--- src/rtl/pbuf_chain_programmer_pkg.sv ---
// Package for the pbuf configuration-chain programmer.
// Holds the default geometry, the per-bit phase state encoding and the
// helpers that size the phase and bit counters.
package pbuf_chain_programmer_pkg;

  localparam int DEF_CHAIN_LEN    = 6;
  localparam int DEF_PHASE_CYCLES = 2;
  localparam int DEF_GAP_CYCLES   = 1;

  // One chain bit walks SETUP -> CLK0 -> GAP0 -> CLK1 -> GAP1.
  typedef enum logic [2:0] {
    ST_IDLE  = 3'd0,
    ST_SETUP = 3'd1,
    ST_CLK0  = 3'd2,
    ST_GAP0  = 3'd3,
    ST_CLK1  = 3'd4,
    ST_GAP1  = 3'd5
  } phase_state_t;

  // Phase counter must hold max(P, G); it is always reloaded, never wraps.
  function automatic int phase_cnt_width(input int p, input int g);
    int m;
    m = (p > g) ? p : g;
    return $clog2(m + 1);
  endfunction

  // Bit counter runs CHAIN_LEN-1 down to 0; keep it at least one bit wide.
  function automatic int bit_cnt_width(input int n);
    return (n > 1) ? $clog2(n) : 1;
  endfunction

endpackage

--- src/rtl/pbuf_chain_programmer_if.sv ---
// Bus between the SoC config side, the programmer and the pbuf chain.
//   cfg_valid/cfg_ready/cfg_data : config word handshake
//   busy/done/readback_data      : status and previous chain contents
//   prog_in/prog_clk0/prog_clk1  : serial data and two-phase chain clocks
//   prog_out                     : serial data returning from the chain tail
// The slave modport is the programmer; the master modport is its environment.
interface pbuf_chain_programmer_if #(
  parameter int CHAIN_LEN = pbuf_chain_programmer_pkg::DEF_CHAIN_LEN
);
  logic                 cfg_valid;
  logic                 cfg_ready;
  logic [CHAIN_LEN-1:0] cfg_data;
  logic                 busy;
  logic                 done;
  logic [CHAIN_LEN-1:0] readback_data;
  logic                 prog_in;
  logic                 prog_clk0;
  logic                 prog_clk1;
  logic                 prog_out;

  modport slave (
    input  cfg_valid, cfg_data, prog_out,
    output cfg_ready, busy, done, readback_data, prog_in, prog_clk0, prog_clk1
  );

  modport master (
    output cfg_valid, cfg_data, prog_out,
    input  cfg_ready, busy, done, readback_data, prog_in, prog_clk0, prog_clk1
  );
endinterface

--- src/rtl/pbuf_chain_programmer_phase_gen.sv ---
// Per-bit phase generator for the pbuf configuration chain.
// Sequences SETUP(P) -> CLK0(P) -> GAP0(G) -> CLK1(P) -> GAP1(G) for each bit
// and drives registered, non-overlapping prog_clk0/prog_clk1.
//   clk, rst          : system clock, asynchronous active-high reset
//   i_start           : accept pulse, starts the first bit (only seen in IDLE)
//   i_last_bit        : current bit is the final one; GAP1 returns to IDLE
//   o_sample_strobe   : last SETUP cycle, sample prog_out
//   o_bit_done        : last GAP1 cycle, advance to the next bit
//   o_prog_clk0/1     : phase-0 / phase-1 chain clocks
module pbuf_chain_programmer_phase_gen
  import pbuf_chain_programmer_pkg::*;
#(
  parameter int PHASE_CYCLES = DEF_PHASE_CYCLES,
  parameter int GAP_CYCLES   = DEF_GAP_CYCLES
) (
  input  logic clk,
  input  logic rst,
  input  logic i_start,
  input  logic i_last_bit,
  output logic o_sample_strobe,
  output logic o_bit_done,
  output logic o_prog_clk0,
  output logic o_prog_clk1
);

  localparam int CW = phase_cnt_width(PHASE_CYCLES, GAP_CYCLES);
  localparam logic [CW-1:0] P_RELOAD = CW'(PHASE_CYCLES - 1);
  localparam logic [CW-1:0] G_RELOAD = CW'(GAP_CYCLES - 1);

  phase_state_t  r_state, w_state_nxt;
  logic [CW-1:0] r_cnt, w_cnt_nxt;
  logic          r_prog_clk0, r_prog_clk1;
  logic          w_cnt_zero;

  assign w_cnt_zero = (r_cnt == '0);

  // NOTE: every signal written here gets a default first, so no path
  // through the case leaves it unassigned and no latch is inferred.
  always_comb begin
    w_state_nxt = r_state;
    w_cnt_nxt   = r_cnt;
    if (r_state == ST_IDLE) begin
      if (i_start) begin
        w_state_nxt = ST_SETUP;
        w_cnt_nxt   = P_RELOAD;
      end
    end else if (!w_cnt_zero) begin
      w_cnt_nxt = r_cnt - 1'b1;
    end else begin
      case (r_state)
        ST_SETUP: begin w_state_nxt = ST_CLK0; w_cnt_nxt = P_RELOAD; end
        ST_CLK0:  begin w_state_nxt = ST_GAP0; w_cnt_nxt = G_RELOAD; end
        ST_GAP0:  begin w_state_nxt = ST_CLK1; w_cnt_nxt = P_RELOAD; end
        ST_CLK1:  begin w_state_nxt = ST_GAP1; w_cnt_nxt = G_RELOAD; end
        ST_GAP1: begin
          if (i_last_bit) begin
            w_state_nxt = ST_IDLE;
            w_cnt_nxt   = '0;
          end else begin
            w_state_nxt = ST_SETUP;
            w_cnt_nxt   = P_RELOAD;
          end
        end
        default: begin w_state_nxt = ST_IDLE; w_cnt_nxt = '0; end
      endcase
    end
  end

  // NOTE: state is updated with non-blocking assignments so every flop
  // samples the pre-edge values, independent of statement order.
  always_ff @(posedge clk or posedge rst) begin
    if (rst) begin
      r_state     <= ST_IDLE;
      r_cnt       <= '0;
      r_prog_clk0 <= 1'b0;
      r_prog_clk1 <= 1'b0;
    end else begin
      r_state     <= w_state_nxt;
      r_cnt       <= w_cnt_nxt;
      // Clocks are decoded from the next state into flops: glitch-free,
      // and they drop together with the async reset.
      r_prog_clk0 <= (w_state_nxt == ST_CLK0);
      r_prog_clk1 <= (w_state_nxt == ST_CLK1);
    end
  end

  assign o_sample_strobe = (r_state == ST_SETUP) && w_cnt_zero;
  assign o_bit_done      = (r_state == ST_GAP1) && w_cnt_zero;
  assign o_prog_clk0     = r_prog_clk0;
  assign o_prog_clk1     = r_prog_clk1;

endmodule

--- src/rtl/pbuf_chain_programmer.sv ---
// Programmer for the two-phase configuration chain of pbuf6-style buffer banks.
// Accepts a parallel word over valid/ready, shifts it MSB first onto prog_in
// using non-overlapping prog_clk0/prog_clk1, and collects the old chain
// contents from prog_out into readback_data.
//   clk, rst : system clock, asynchronous active-high reset
//   bus      : slave side of pbuf_chain_programmer_if (handshake, status,
//              readback, serial chain signals)
// All outputs come straight from flops.
module pbuf_chain_programmer
  import pbuf_chain_programmer_pkg::*;
#(
  parameter int CHAIN_LEN    = DEF_CHAIN_LEN,
  parameter int PHASE_CYCLES = DEF_PHASE_CYCLES,
  parameter int GAP_CYCLES   = DEF_GAP_CYCLES
) (
  input  logic                  clk,
  input  logic                  rst,
  pbuf_chain_programmer_if.slave bus
);

  localparam int BW = bit_cnt_width(CHAIN_LEN);

  logic                 r_ready, r_busy, r_done, r_prog_in;
  logic [CHAIN_LEN-1:0] r_shift;      // bits still to send, next one at MSB
  logic [CHAIN_LEN-1:0] r_rb_shift;   // old chain bits collected so far
  logic [CHAIN_LEN-1:0] r_readback;
  logic [BW-1:0]        r_bit_cnt;

  logic w_accept, w_last_bit, w_sample, w_bit_done, w_finish;
  logic w_prog_clk0, w_prog_clk1;

  assign w_accept   = bus.cfg_valid & r_ready;
  assign w_last_bit = (r_bit_cnt == '0);
  assign w_finish   = w_bit_done & w_last_bit;

  pbuf_chain_programmer_phase_gen #(
    .PHASE_CYCLES (PHASE_CYCLES),
    .GAP_CYCLES   (GAP_CYCLES)
  ) u_phase_gen (
    .clk             (clk),
    .rst             (rst),
    .i_start         (w_accept),
    .i_last_bit      (w_last_bit),
    .o_sample_strobe (w_sample),
    .o_bit_done      (w_bit_done),
    .o_prog_clk0     (w_prog_clk0),
    .o_prog_clk1     (w_prog_clk1)
  );

  // Handshake: ready and busy flip together on accept and on the final bit,
  // so a new word can be taken in the very cycle done is high.
  always_ff @(posedge clk or posedge rst) begin
    if (rst) begin
      r_ready <= 1'b1;
      r_busy  <= 1'b0;
      r_done  <= 1'b0;
    end else begin
      r_done <= w_finish;
      if (w_accept) begin
        r_ready <= 1'b0;
        r_busy  <= 1'b1;
      end else if (w_finish) begin
        r_ready <= 1'b1;
        r_busy  <= 1'b0;
      end
    end
  end

  // Data path. prog_in is loaded on entry to SETUP (accept or end of the
  // previous bit), when both chain clocks are low, and then held for the bit.
  always_ff @(posedge clk or posedge rst) begin
    if (rst) begin
      r_shift    <= '0;
      r_prog_in  <= 1'b0;
      r_bit_cnt  <= '0;
      r_rb_shift <= '0;
      r_readback <= '0;
    end else begin
      if (w_accept) begin
        r_prog_in <= bus.cfg_data[CHAIN_LEN-1];
        r_shift   <= bus.cfg_data << 1;
        r_bit_cnt <= BW'(CHAIN_LEN - 1);
      end else if (w_bit_done && !w_last_bit) begin
        r_prog_in <= r_shift[CHAIN_LEN-1];
        r_shift   <= r_shift << 1;
        r_bit_cnt <= r_bit_cnt - 1'b1;
      end
      // The chain tail is read before this bit's clocks shift it, so the
      // first sample is old stage CHAIN_LEN-1 and ends up at the MSB.
      if (w_sample) begin
        r_rb_shift <= (r_rb_shift << 1) | CHAIN_LEN'(bus.prog_out);
      end
      if (w_finish) begin
        r_readback <= r_rb_shift;
      end
    end
  end

  assign bus.cfg_ready     = r_ready;
  assign bus.busy          = r_busy;
  assign bus.done          = r_done;
  assign bus.readback_data = r_readback;
  assign bus.prog_in       = r_prog_in;
  assign bus.prog_clk0     = w_prog_clk0;
  assign bus.prog_clk1     = w_prog_clk1;

endmodule

--- src/flat_wrapper.sv ---
// flat-port wrapper written by rule: the top's interface ports become plain ports
module pbuf_chain_programmer_flat import pbuf_chain_programmer_pkg::*;
#(
  parameter int CHAIN_LEN    = DEF_CHAIN_LEN,
  parameter int PHASE_CYCLES = DEF_PHASE_CYCLES,
  parameter int GAP_CYCLES   = DEF_GAP_CYCLES
)
  (clk, rst, bus_cfg_valid, bus_cfg_data, bus_prog_out, bus_cfg_ready, bus_busy, bus_done, bus_readback_data, bus_prog_in, bus_prog_clk0, bus_prog_clk1);
  pbuf_chain_programmer_if #(.CHAIN_LEN(CHAIN_LEN)) bus_i ();
  input  logic clk;
  input  logic rst;
  input wire logic [$bits(bus_i.cfg_valid)-1:0] bus_cfg_valid;
  input wire logic [$bits(bus_i.cfg_data)-1:0] bus_cfg_data;
  input wire logic [$bits(bus_i.prog_out)-1:0] bus_prog_out;
  output wire logic [$bits(bus_i.cfg_ready)-1:0] bus_cfg_ready;
  output wire logic [$bits(bus_i.busy)-1:0] bus_busy;
  output wire logic [$bits(bus_i.done)-1:0] bus_done;
  output wire logic [$bits(bus_i.readback_data)-1:0] bus_readback_data;
  output wire logic [$bits(bus_i.prog_in)-1:0] bus_prog_in;
  output wire logic [$bits(bus_i.prog_clk0)-1:0] bus_prog_clk0;
  output wire logic [$bits(bus_i.prog_clk1)-1:0] bus_prog_clk1;
  assign bus_i.cfg_valid = bus_cfg_valid;
  assign bus_i.cfg_data = bus_cfg_data;
  assign bus_i.prog_out = bus_prog_out;
  assign bus_cfg_ready = bus_i.cfg_ready;
  assign bus_busy = bus_i.busy;
  assign bus_done = bus_i.done;
  assign bus_readback_data = bus_i.readback_data;
  assign bus_prog_in = bus_i.prog_in;
  assign bus_prog_clk0 = bus_i.prog_clk0;
  assign bus_prog_clk1 = bus_i.prog_clk1;
  pbuf_chain_programmer #(.CHAIN_LEN(CHAIN_LEN), .PHASE_CYCLES(PHASE_CYCLES), .GAP_CYCLES(GAP_CYCLES)) u_core (.clk(clk), .rst(rst), .bus(bus_i));
endmodule
--- config.mk ---
export PLATFORM = asap7
export DESIGN_NAME = pbuf_chain_programmer_flat
export DESIGN_NICKNAME = d
export VERILOG_FILES = /design/src/rtl/pbuf_chain_programmer_pkg.sv /design/src/rtl/pbuf_chain_programmer_if.sv /design/src/rtl/pbuf_chain_programmer_phase_gen.sv /design/src/rtl/pbuf_chain_programmer.sv /design/src/flat_wrapper.sv
export SDC_FILE = /design/constraint.sdc
export NUM_CORES = 1
export LEC_CHECK = 0
export BUFFER_PORTS_ARGS = -buffer_cell BUFx2_ASAP7_75t_R
export CORE_AREA = 1 1 7.8 8
export CORNER = WC
export CTS_CLUSTER_DIAMETER = 20
export DETAILED_ROUTE_END_ITERATION = 10
export DIE_AREA = 0 0 8.8 9
export GPL_ROUTABILITY_DRIVEN = 0
export PLACE_DENSITY = 0.75
export SETUP_SLACK_MARGIN = 5.0
export SLEW_MARGIN = 0
export SYNTH_ARGS = -nofsm -noshare
export SYNTH_HDL_FRONTEND = slang
export SYNTH_SLANG_ARGS = --single-unit
--- constraint.sdc ---
# times in ps, capacitances in fF
create_clock -name clk -period 413 [get_ports clk]
set_input_delay 123.9 -clock clk [delete_from_list [all_inputs] [get_ports clk]]
set_output_delay 123.9 -clock clk [all_outputs]
set_load 2 [all_outputs]
==> results.sh, run 1 <==
export IMPL_status="completed"
export IMPL_die_area_sq_um=79.2
export IMPL_startpoint_type="flip-flop"
export IMPL_p_clk_share_pct=16.9
export IMPL_fin_cells=259
export IMPL_power_report_internal_total_mw=0.179
export IMPL_m3_length_microns=201
export IMPL_ant_nets=0
export IMPL_drc=0
export IMPL_gr_total_overflow=0
export IMPL_rsz0062_at_grt="false"
export IMPL_cts_htree_levels=2
export IMPL_synth_adder_area_share_pct=0
export IMPL_syn_to_final_growth_pct=19.4
export IMPL_start_util_pct=50.6
export IMPL_wl_m4_microns=33
export IMPL_synth_cell_types=26
export IMPL_setup_tns_ps=0
export IMPL_n_antenna_cell=0
export IMPL_irDropWorstVdd_mv=1.99
export IMPL_netlist_instances=157
export IMPL_crit_path_end_kind="output pin"
export IMPL_die_h_microns=9
export IMPL_clk_latency_ps=75
export IMPL_max_freq_mhz=2550
export IMPL_drt_wl_total_microns=386
export IMPL_ys_warn_count=1
export IMPL_synth_comb_area_leader="simple AND/OR/NAND/NOR gates"
export IMPL_cts_setup_buffers=0
export IMPL_cts_root_buf="BUFx2"
export IMPL_rows=25
export IMPL_vias=1505
export IMPL_total_power_mw=0.286
export IMPL_max_cap_violations=0
export IMPL_wl_per_cell_microns=1.49
export IMPL_fin_skew_ps=7.54
export IMPL_cts_tree="built"
export IMPL_ys_seq_elements=31
export IMPL_cts_resized_gates=0
export IMPL_preCtsSetupSlack_ps=37.3
export IMPL_final_period_utilization_pct=95.0
export IMPL_coreArea_sq_um=45.6
export IMPL_wl_m2_microns=135
export IMPL_nets=218
export IMPL_drt_iter0_markers=39
export IMPL_hold_buffers=0
export IMPL_yosys_area_share_simple_pct=19.7
export IMPL_max_slew_margin_rel_pct=58.3
export IMPL_post_route_util_pct=60.4
export IMPL_yosysSeqAreaShare_pct=51.0
export IMPL_grt_pass1_vias=1513
export IMPL_period_minus_slack_ps=392
export IMPL_clk_pin_slew_ps=47
export IMPL_synth_area_sq_um=23.1
export IMPL_power_frac_seq_pct=41.5
export IMPL_clock_sinks=31
export IMPL_dr_pass1_iters=4
export IMPL_p_comb_share_pct=41.6
export IMPL_power_density_mw_per_mm2=10400
export IMPL_syn_avg_cell_area_sq_um=0.147
export IMPL_swShare_pct=37.4
export IMPL_path_max_fanout=10
export IMPL_die_width_microns=8.80
export IMPL_globalRouteTotalUtil_pct=6.78
export IMPL_vias_per_cell=5.81
export IMPL_dp_hpwl_microns=305
export IMPL_cts_path_max_buffers=2
export IMPL_p_leak_nw=264
export IMPL_hold_violations=0
export IMPL_synthXorXnorAreaFrac_pct=0.759
export IMPL_worst_slew_pin_slew_ps=134
export IMPL_layout_setup_ws_ps=20.8
export IMPL_cts_buffers=5
export IMPL_hp_class="in2async"
export IMPL_switchingPower_mw=0.107
export IMPL_critPathKind="reg2out"
export IMPL_port_buffers=21
export IMPL_grt_pass1_wl_microns=677
export IMPL_synth_compound_area_share_pct=18.5
export IMPL_grt_max_degree=21
export IMPL_final_max_slew_viol_count=0
export IMPL_drive_above_1_share_pct=27.3
export IMPL_io_pins=22
export IMPL_cp_arrival_ps=268
export IMPL_dp_cells=250
export IMPL_critPathRequiredTime_ps=289
export IMPL_setup_viol=0
cells in the final DEF, fill, tap and decap left out, drive strengths merged, types with 2 or more instances in the layout:
cell,netlist,final
AND3,13,13
AND2,8,8
DFFASRHQN,31,31
BUF,16,37
AO32,7,7
NAND3,2,2
AND4,2,2
AO21,5,5
NAND2,14,14
TIEHI,1,31
OA211,2,2
NOR2,2,2
AOI21,17,17
INV,21,22
OR3,5,5
OA21,4,4
OAI21,2,2
per-stage QoR:
stage	hold slack, ps	instance area (sq um)
floorplan	79.2	24.4
global placement	83.4	26.6
detailed placement	84.9	26.6
CTS	54.0	27.4
global route	49.9	27.5
finish	56.9	27.5
power groups by stage:
stage	combinational [mW]	sequential, mW	clock, mW
2_1_floorplan	0.112	0.120	0
3_3_place_gp	0.115	0.120	0
3_5_place_dp	0.118	0.121	0
4_1_cts	0.118	0.119	0.0496
5_1_grt	0.126	0.121	0.0518
6_report	0.119	0.119	0.0485
layer usage:
metal	vias up	part of all wire (%)	global-route usage, %
M7	-	0	0
M6	0	0	0
M5	0	4.1	2.70
M4	16	8.5	2.40
M3	73	52	14.5
M2	828	35	13.5
M1	588	-	-
worst max-delay path, stage by stage (launching register included):
cell and delay, ps:
DFFASRHQNx1 108, INVx2 41, BUFx2 44
flip-flops by register name, summed over array words and instances (netlist names):
register,flops
u_core.r_bit_cnt,3
u_core.bus.cfg_ready,1
u_core.bus.busy,1
u_core.u_phase_gen.r_state,3
u_core.u_phase_gen.o_prog_clk1,1
u_core.bus.prog_in,1
u_core.bus.readback_data,6
u_core.bus.done,1
u_core.r_shift,5
u_core.u_phase_gen.o_prog_clk0,1
u_core.u_phase_gen.r_cnt,2
u_core.r_rb_shift,6
area by class of cell:
cell class | instances | area (sq um)
fill | 254 | 18.1
sequential | 31 | 11.8
multi-input combinational | 88 | 8.97
timing repair buffer | 30 | 2.20
tap | 50 | 1.46
tie | 31 | 1.36
inverter | 21 | 0.962
clock buffer | 7 | 0.744
clock inverter | 1 | 0.0729
logic make-up (layout without fill, tap and decap cells):
group,after synthesis,after routing
and+or+nand+nor,49,49
AOI/OAI and AO/OA,38,38
buffers and inverters,37,59
DFF,31,31
other,1,31
xor gates and xnor gates,1,1
synthesized netlist by cell type:
| cell | number | area share [%] |
|---|---|---|
| BUFx3 | 9 | 3.4 |
| AND5x1 | 1 | 0.51 |
| NAND2x1 | 14 | 5.3 |
| BUFx2 | 6 | 1.9 |
| OR2x2 | 1 | 0.38 |
| XNOR2x1 | 1 | 0.76 |
| OAI21x1 | 2 | 1.0 |
| TIEHIx1 | 1 | 0.19 |
| OR5x1 | 1 | 0.51 |
| AND3x1 | 12 | 4.6 |
| AND3x2 | 1 | 0.44 |
| AOI21x1 | 17 | 8.6 |
| AND2x2 | 8 | 3.0 |
| OR3x1 | 5 | 1.9 |
| AND4x1 | 2 | 0.89 |
| AO21x1 | 5 | 1.9 |
| INVx1 | 19 | 3.6 |
| AO32x1 | 7 | 3.5 |
| OA21x2 | 4 | 1.8 |
| INVx2 | 2 | 0.51 |
| OA211x2 | 2 | 1.0 |
| BUFx4f | 1 | 0.51 |
| AO221x1 | 1 | 0.63 |
| NOR2x1 | 2 | 0.76 |
| DFFASRHQNx1 | 31 | 51 |
| NAND3x1 | 2 | 1.4 |
final timing paths:
path                                                  start                        endpoint  slack (ps)  cells past startpoint
max in group asynchronous                               rst  u_core.u_phase_gen.o_prog_clk0         241                      3
worst min-delay path                                    rst                 u_core.bus.busy          57                      2
worst max register to register  u_core.u_phase_gen.r_cnt[0]                 u_core.bus.busy          34                      4
worst min register to register  u_core.bus.readback_data[4]     u_core.bus.readback_data[4]          83                      1
min in group clk                               bus_prog_out            u_core.r_rb_shift[0]          76                      2
worst max-delay path                   u_core.bus.cfg_ready                   bus_cfg_ready          21                      2
(Power assumes the default switching activity.)
==> run 2: changes to the inputs <==
--- a/config.mk
+++ b/config.mk
@@ -5,12 +5,13 @@
 export SDC_FILE = /design/constraint.sdc
 export NUM_CORES = 1
 export LEC_CHECK = 0
+export ABC_AREA = 1
 export BUFFER_PORTS_ARGS = -buffer_cell BUFx2_ASAP7_75t_R
-export CORE_AREA = 1 1 7.8 8
+export CORE_AREA = 1 1 8.3 8.5
 export CORNER = WC
 export CTS_CLUSTER_DIAMETER = 20
 export DETAILED_ROUTE_END_ITERATION = 10
-export DIE_AREA = 0 0 8.8 9
+export DIE_AREA = 0 0 9.3 9.5
 export GPL_ROUTABILITY_DRIVEN = 0
 export PLACE_DENSITY = 0.75
 export SETUP_SLACK_MARGIN = 5.0
==> run 2 against run 1 <==
- synthesized cell count grew 15%
- maximum frequency grew 2.5%
- largest cell class is now multi-input combinational cells
- highest routed layer unchanged
- utilization grew 0.89 points
- power grew 29%
- clock skew shrank 0.81 ps
- wire length shrank 1.6%
- first-iteration DRC count shrank 95%
- clock power is essentially flat
- critical path depth is the same
==> results.sh, run 2 <==
export IMPL_io_pins=22
export IMPL_async_reset_ff_share_pct=100
export IMPL_max_freq_mhz=2610
export IMPL_startpoint_type="flip-flop"
export IMPL_clock_sinks=31
export IMPL_vias=1607
export IMPL_cp_arrival_ps=259
export IMPL_cts_path_max_buffers=2
export IMPL_drt_wl_total_microns=380
export IMPL_ant_nets=0
export IMPL_grt_max_degree=20
export IMPL_clk_pin_slew_ps=48
export IMPL_setup_viol=0
export IMPL_ys_seq_elements=31
export IMPL_synth_top_area_share_pct=43.6
export IMPL_rsz0062_at_grt="false"
export IMPL_crit_path_start="u_core.bus.cfg_ready"
export IMPL_hold_buffers=0
export IMPL_nets=254
export IMPL_globalRouteTotalUtil_pct=6.10
export IMPL_synth_cell_types=23
export IMPL_drive_above_1_share_pct=27.8
export IMPL_synthTopCellsByCount="DFFASRHQNx1 (31), INVx1 (28), NAND2x1 (25), OAI21x1 (25), NOR2x1 (16)"
export IMPL_fin_cells=299
export IMPL_syn_avg_cell_area_sq_um=0.150
export IMPL_port_buffers=21
export IMPL_final_max_slew_viol_count=0
export IMPL_reg2reg_from="u_core.u_phase_gen.r_cnt[0]"
export IMPL_cts_resized_gates=0
export IMPL_ys_top_cells_by_area="DFFASRHQNx1 (44%), OAI21x1 (11%), NAND2x1 (8.1%)"
export IMPL_final_period_utilization_pct=92.7
export IMPL_drt_iter0_markers=2
export IMPL_hp_class="in2async"
export IMPL_clk_latency_ps=75
export IMPL_worst_r2r_setup_slack_ps=48
export IMPL_die_width_microns=9.30
export IMPL_place_area_sq_um=31.5
export IMPL_yosysSeqAreaShare_pct=43.6
export IMPL_grt_pass1_wl_microns=690
export IMPL_cts_setup_buffers=0
export IMPL_synth_ff_type="DFFASRHQNx1"
export IMPL_wl_per_cell_microns=1.27
export IMPL_crit_chain="INVx1, BUFx2"
export IMPL_crit_path_end_kind="output pin"
export IMPL_critPathKind="reg2out"
export IMPL_final_common_cell="BUFx2"
export IMPL_setup_tns_ps=0
export IMPL_status="completed"
export IMPL_critPathRequiredTime_ps=289
export IMPL_die_h_microns=9.50
export IMPL_synth_most_common_cell="DFFASRHQNx1"
export IMPL_synth_area_sq_um=26.9
export IMPL_fin_skew_ps=6.74
export IMPL_power_density_mw_per_mm2=11400
export IMPL_irDropWorstVdd_mv=2.60
export IMPL_dr_pass1_iters=2
export IMPL_n_antenna_cell=0
export IMPL_cts_buffers=5
export IMPL_path_max_fanout=3
export IMPL_max_slew_margin_rel_pct=58.8
export IMPL_layout_common_cells="BUFx2 (33), DFFASRHQNx1 (31), TIEHIx1 (31), INVx1 (27)"
export IMPL_p_leak_nw=297
export IMPL_crit_path_max_incr_delay_ps=115
export IMPL_cts_htree_levels=2
export IMPL_max_cap_violations=0
export IMPL_rows=27
export IMPL_dp_hpwl_microns=301
export IMPL_coreArea_sq_um=52.8
export IMPL_cp_slowest_cell="DFFASRHQNx1"
export IMPL_start_util_pct=51.1
export IMPL_worst_slew_pin_slew_ps=132
export IMPL_drc=0
export IMPL_gr_total_overflow=0
export IMPL_die_area_sq_um=88.4
export IMPL_cts_tree="built"
export IMPL_synth_largest_area_cell="DFFASRHQNx1"
export IMPL_ys_warn_count=1
export IMPL_grt_pass1_vias=1576
export IMPL_netlist_instances=180
export IMPL_hold_violations=0
export IMPL_fin_area_sq_um=32.3
export IMPL_period_minus_slack_ps=383
export IMPL_syn_to_final_growth_pct=20.0
export IMPL_cts_root_buf="BUFx2"
export IMPL_vias_per_cell=5.37
export IMPL_dp_cells=291
run 2: cells by family after synthesis:
kind of cell,Yosys count,synth area share [%]
buffers and inverters,37,8.50
flip-flops,31,43.6
AND/OR/NAND/NOR,69,30.2
other,1,0.162
AO/OA/AOI/OAI,41,16.9
XOR/XNOR,1,0.596
run 2: report_power, final:
part / internal (mW) / switching [mW]
combinational: 0.0766 / 0.126
sequential: 0.0977 / 0.0201
clock: 0.0247 / 0.0241
run 2: worst paths after layout:
path / end / cells after the start
setup / recovery: bus_cfg_ready / 2
hold / removal: u_core.bus.readback_data[0] / 2
setup reg to reg: u_core.r_shift[5] / 5
hold reg to reg: u_core.bus.readback_data[4] / 1
max in group asynchronous: u_core.bus.busy / 3
min in group clk: u_core.r_rb_shift[0] / 2
run 2: cell type report:
type | instances | area [sq um]
fillers | 275 | 20.4
multi-input cells | 111 | 12.8
flip-flops and latches | 31 | 11.8
repair buffers | 31 | 2.36
inverters | 33 | 1.62
well taps | 54 | 1.57
tie cells | 31 | 1.36
clock buffers | 7 | 0.744
clock inverters | 1 | 0.0729
run 2: per-stage QoR:
step	hold WS, ps	power, mW	util [%]	worst slack, ps
after floorplan	79.3	0.301	-	53.5
after global placement	82.9	0.323	59.7	25.7
after detailed placement	83.1	0.325	59.7	23.8
after CTS	66.9	0.373	61.3	23.4
after global routing	62.2	0.387	61.3	13.9
final	67.5	0.370	61.3	30.2
run 2: per-layer routing:
metal	vias to the layer above	track usage (%)	routed length [microns]
M2	876	13.8	157
M4	20	2.07	23
M6	0	0	0
M7	-	0	0
M5	0	2.45	18
M3	62	11.6	180
M1	649	-	-
run 2: critical path: cells and delay by family, from the launching register on:
kind	cells	cell delay, ps
buffers and inverters	2	69
flip-flops	1	115
==> run 3: changes to the inputs <==
--- a/config.mk
+++ b/config.mk
@@ -9,6 +9,7 @@
 export BUFFER_PORTS_ARGS = -buffer_cell BUFx2_ASAP7_75t_R
 export CORE_AREA = 1 1 8.3 8.5
 export CORNER = WC
+export CTS_BUF_LIST = BUFx16f_ASAP7_75t_R
 export CTS_CLUSTER_DIAMETER = 20
 export DETAILED_ROUTE_END_ITERATION = 10
 export DIE_AREA = 0 0 9.3 9.5
==> run 3 against run 2 <==
- power increased by 14%
- clock power increased by 100%
- hold slack improved by 15 ps
- combinational power about the same
- wire length increased by 0.79%
- final cell count unchanged
- register-to-register slack improved by 5 ps
- via count decreased by 0.19%
- utilization increased by 1.9 points
- non-clock buffer count unchanged
- critical path type is now reg2reg
- largest cell class unchanged
- largest power group unchanged
- highest routed layer unchanged
==> results.sh, run 3 (same netlist as run 2, synthesis figures left out) <==
export IMPL_clk_latency_ps=54
export IMPL_grt_pass1_vias=1597
export IMPL_critPathKind="reg2reg"
export IMPL_m3_length_microns=180
export IMPL_cts_setup_buffers=0
export IMPL_hp_class="reg2reg"
export IMPL_place_area_sq_um=31.5
export IMPL_wl_m4_microns=24
export IMPL_crit_chain="BUFx2, NAND2x2, NOR2x1, AND2x2, AO21x1, NOR2x1"
export IMPL_grt_pass1_wl_microns=688
export IMPL_hold_violations=0
export IMPL_setup_viol=0
export IMPL_dp_cells=291
export IMPL_path_common_cell="NOR2x1"
export IMPL_nets=254
export IMPL_worst_slew_pin_slew_ps=132
export IMPL_coreArea_sq_um=52.8
export IMPL_layout_setup_ws_ps=52.4
export IMPL_period_minus_slack_ps=361
export IMPL_cts_resized_gates=0
export IMPL_rsz0062_at_grt="false"
export IMPL_fin_skew_ps=2.54
export IMPL_startpoint_type="flip-flop"
export IMPL_ant_nets=0
export IMPL_crit_path_end_kind="flip-flop"
export IMPL_cts_path_max_buffers=2
export IMPL_max_cap_violations=0
export IMPL_setup_tns_ps=0
export IMPL_cp_slowest_cell="DFFASRHQNx1"
export IMPL_n_antenna_cell=0
export IMPL_clock_sinks=31
export IMPL_status="completed"
export IMPL_clk_pin_slew_ps=14
export IMPL_io_pins=22
export IMPL_die_h_microns=9.50
export IMPL_drt_wl_total_microns=383
export IMPL_die_width_microns=9.30
export IMPL_preCtsSetupSlack_ps=23.8
export IMPL_dr_pass1_iters=2
export IMPL_cts_root_buf="BUFx16f"
export IMPL_dp_hpwl_microns=301
export IMPL_cts_htree_levels=2
export IMPL_hold_buffers=0
export IMPL_wl_per_cell_microns=1.28
export IMPL_drive_above_1_share_pct=27.8
export IMPL_critPathRequiredTime_ps=435
export IMPL_crit_path_max_incr_delay_ps=117
export IMPL_irDropWorstVdd_mv=3.77
export IMPL_cp_arrival_ps=383
export IMPL_power_density_mw_per_mm2=12600
export IMPL_layout_common_cells="DFFASRHQNx1 (31), TIEHIx1 (31), BUFx2 (28), INVx1 (27)"
export IMPL_drc=0
export IMPL_die_area_sq_um=88.4
export IMPL_port_buffers=21
export IMPL_max_freq_mhz=2770
export IMPL_grt_max_degree=20
export IMPL_final_period_utilization_pct=87.3
export IMPL_path_delay_family="simple AND/OR/NAND/NOR gates"
export IMPL_cts_tree="built"
export IMPL_globalRouteTotalUtil_pct=6.09
export IMPL_path_max_fanout=4
export IMPL_start_util_pct=51.1
export IMPL_worst_path_buf_inv=1
export IMPL_fin_cells=299
export IMPL_vias_per_cell=5.36
export IMPL_vias=1604
export IMPL_final_max_slew_viol_count=0
export IMPL_max_slew_margin_rel_pct=58.8
export IMPL_rows=27
export IMPL_timing_hold_ws_ps=82.0
export IMPL_p_leak_nw=321
export IMPL_drt_iter0_markers=6
export IMPL_wl_m2_microns=160
export IMPL_syn_to_final_growth_pct=23.7
export IMPL_cts_buffers=5
export IMPL_gr_total_overflow=0
export IMPL_fin_area_sq_um=33.3
## run 3: cell types whose count changed in the layout (fill, tap and decap cells not counted), sizes merged
cell  before  now
INV       34   36
BUF       38   36
## run 3: final cells by class
class,instances,area [sq um]
Fill cell,278,19.4
Multi-Input combinational cell,111,12.8
Sequential cell,31,11.8
Timing Repair Buffer,31,2.36
Inverter,33,1.62
Clock buffer,5,1.60
Tap cell,54,1.57
Tie cell,31,1.36
Clock inverter,3,0.190
## run 3: where the power goes
group	internal [mW]	total (mW)	switching [mW]	leakage [nW]
Clock	0.0668	0.0978	0.0309	37.8
Combinational	0.0767	0.203	0.126	218
Sequential	0.0989	0.119	0.0201	65.8
Total	0.242	0.420	0.177	321
## run 3: path summary, 6_finish.rpt
kind / startpoint / to / slack [ps] / cells after the start
max in group asynchronous: rst / u_core.bus.readback_data[4] / 203 / 3
hold reg to reg: u_core.bus.readback_data[4] / u_core.bus.readback_data[4] / 82 / 1
setup reg to reg: u_core.u_phase_gen.r_state[1] / u_core.u_phase_gen.r_cnt[0] / 52 / 6
hold / removal: u_core.bus.readback_data[4] / u_core.bus.readback_data[4] / 82 / 1
min in group asynchronous: rst / u_core.bus.readback_data[0] / 102 / 2
setup / recovery: u_core.u_phase_gen.r_state[1] / u_core.u_phase_gen.r_cnt[0] / 52 / 6
## run 3: metrics by stage
stage	util [%]	power, mW
after global placement	59.7	0.323
after CTS	63.1	0.423
after global routing	63.1	0.437
after floorplan	-	0.301
final	63.1	0.420
after detailed placement	59.7	0.325
## run 3: per-layer routing
layer / vias up / share of wire [%] / GRT usage, %
M7: - / 0 / 0
M6: 0 / 0 / 0
M5: 0 / 4.4 / 2.45
M4: 19 / 6.3 / 2.07
M3: 60 / 47 / 11.7
M2: 876 / 42 / 13.6
M1: 649 / - / -
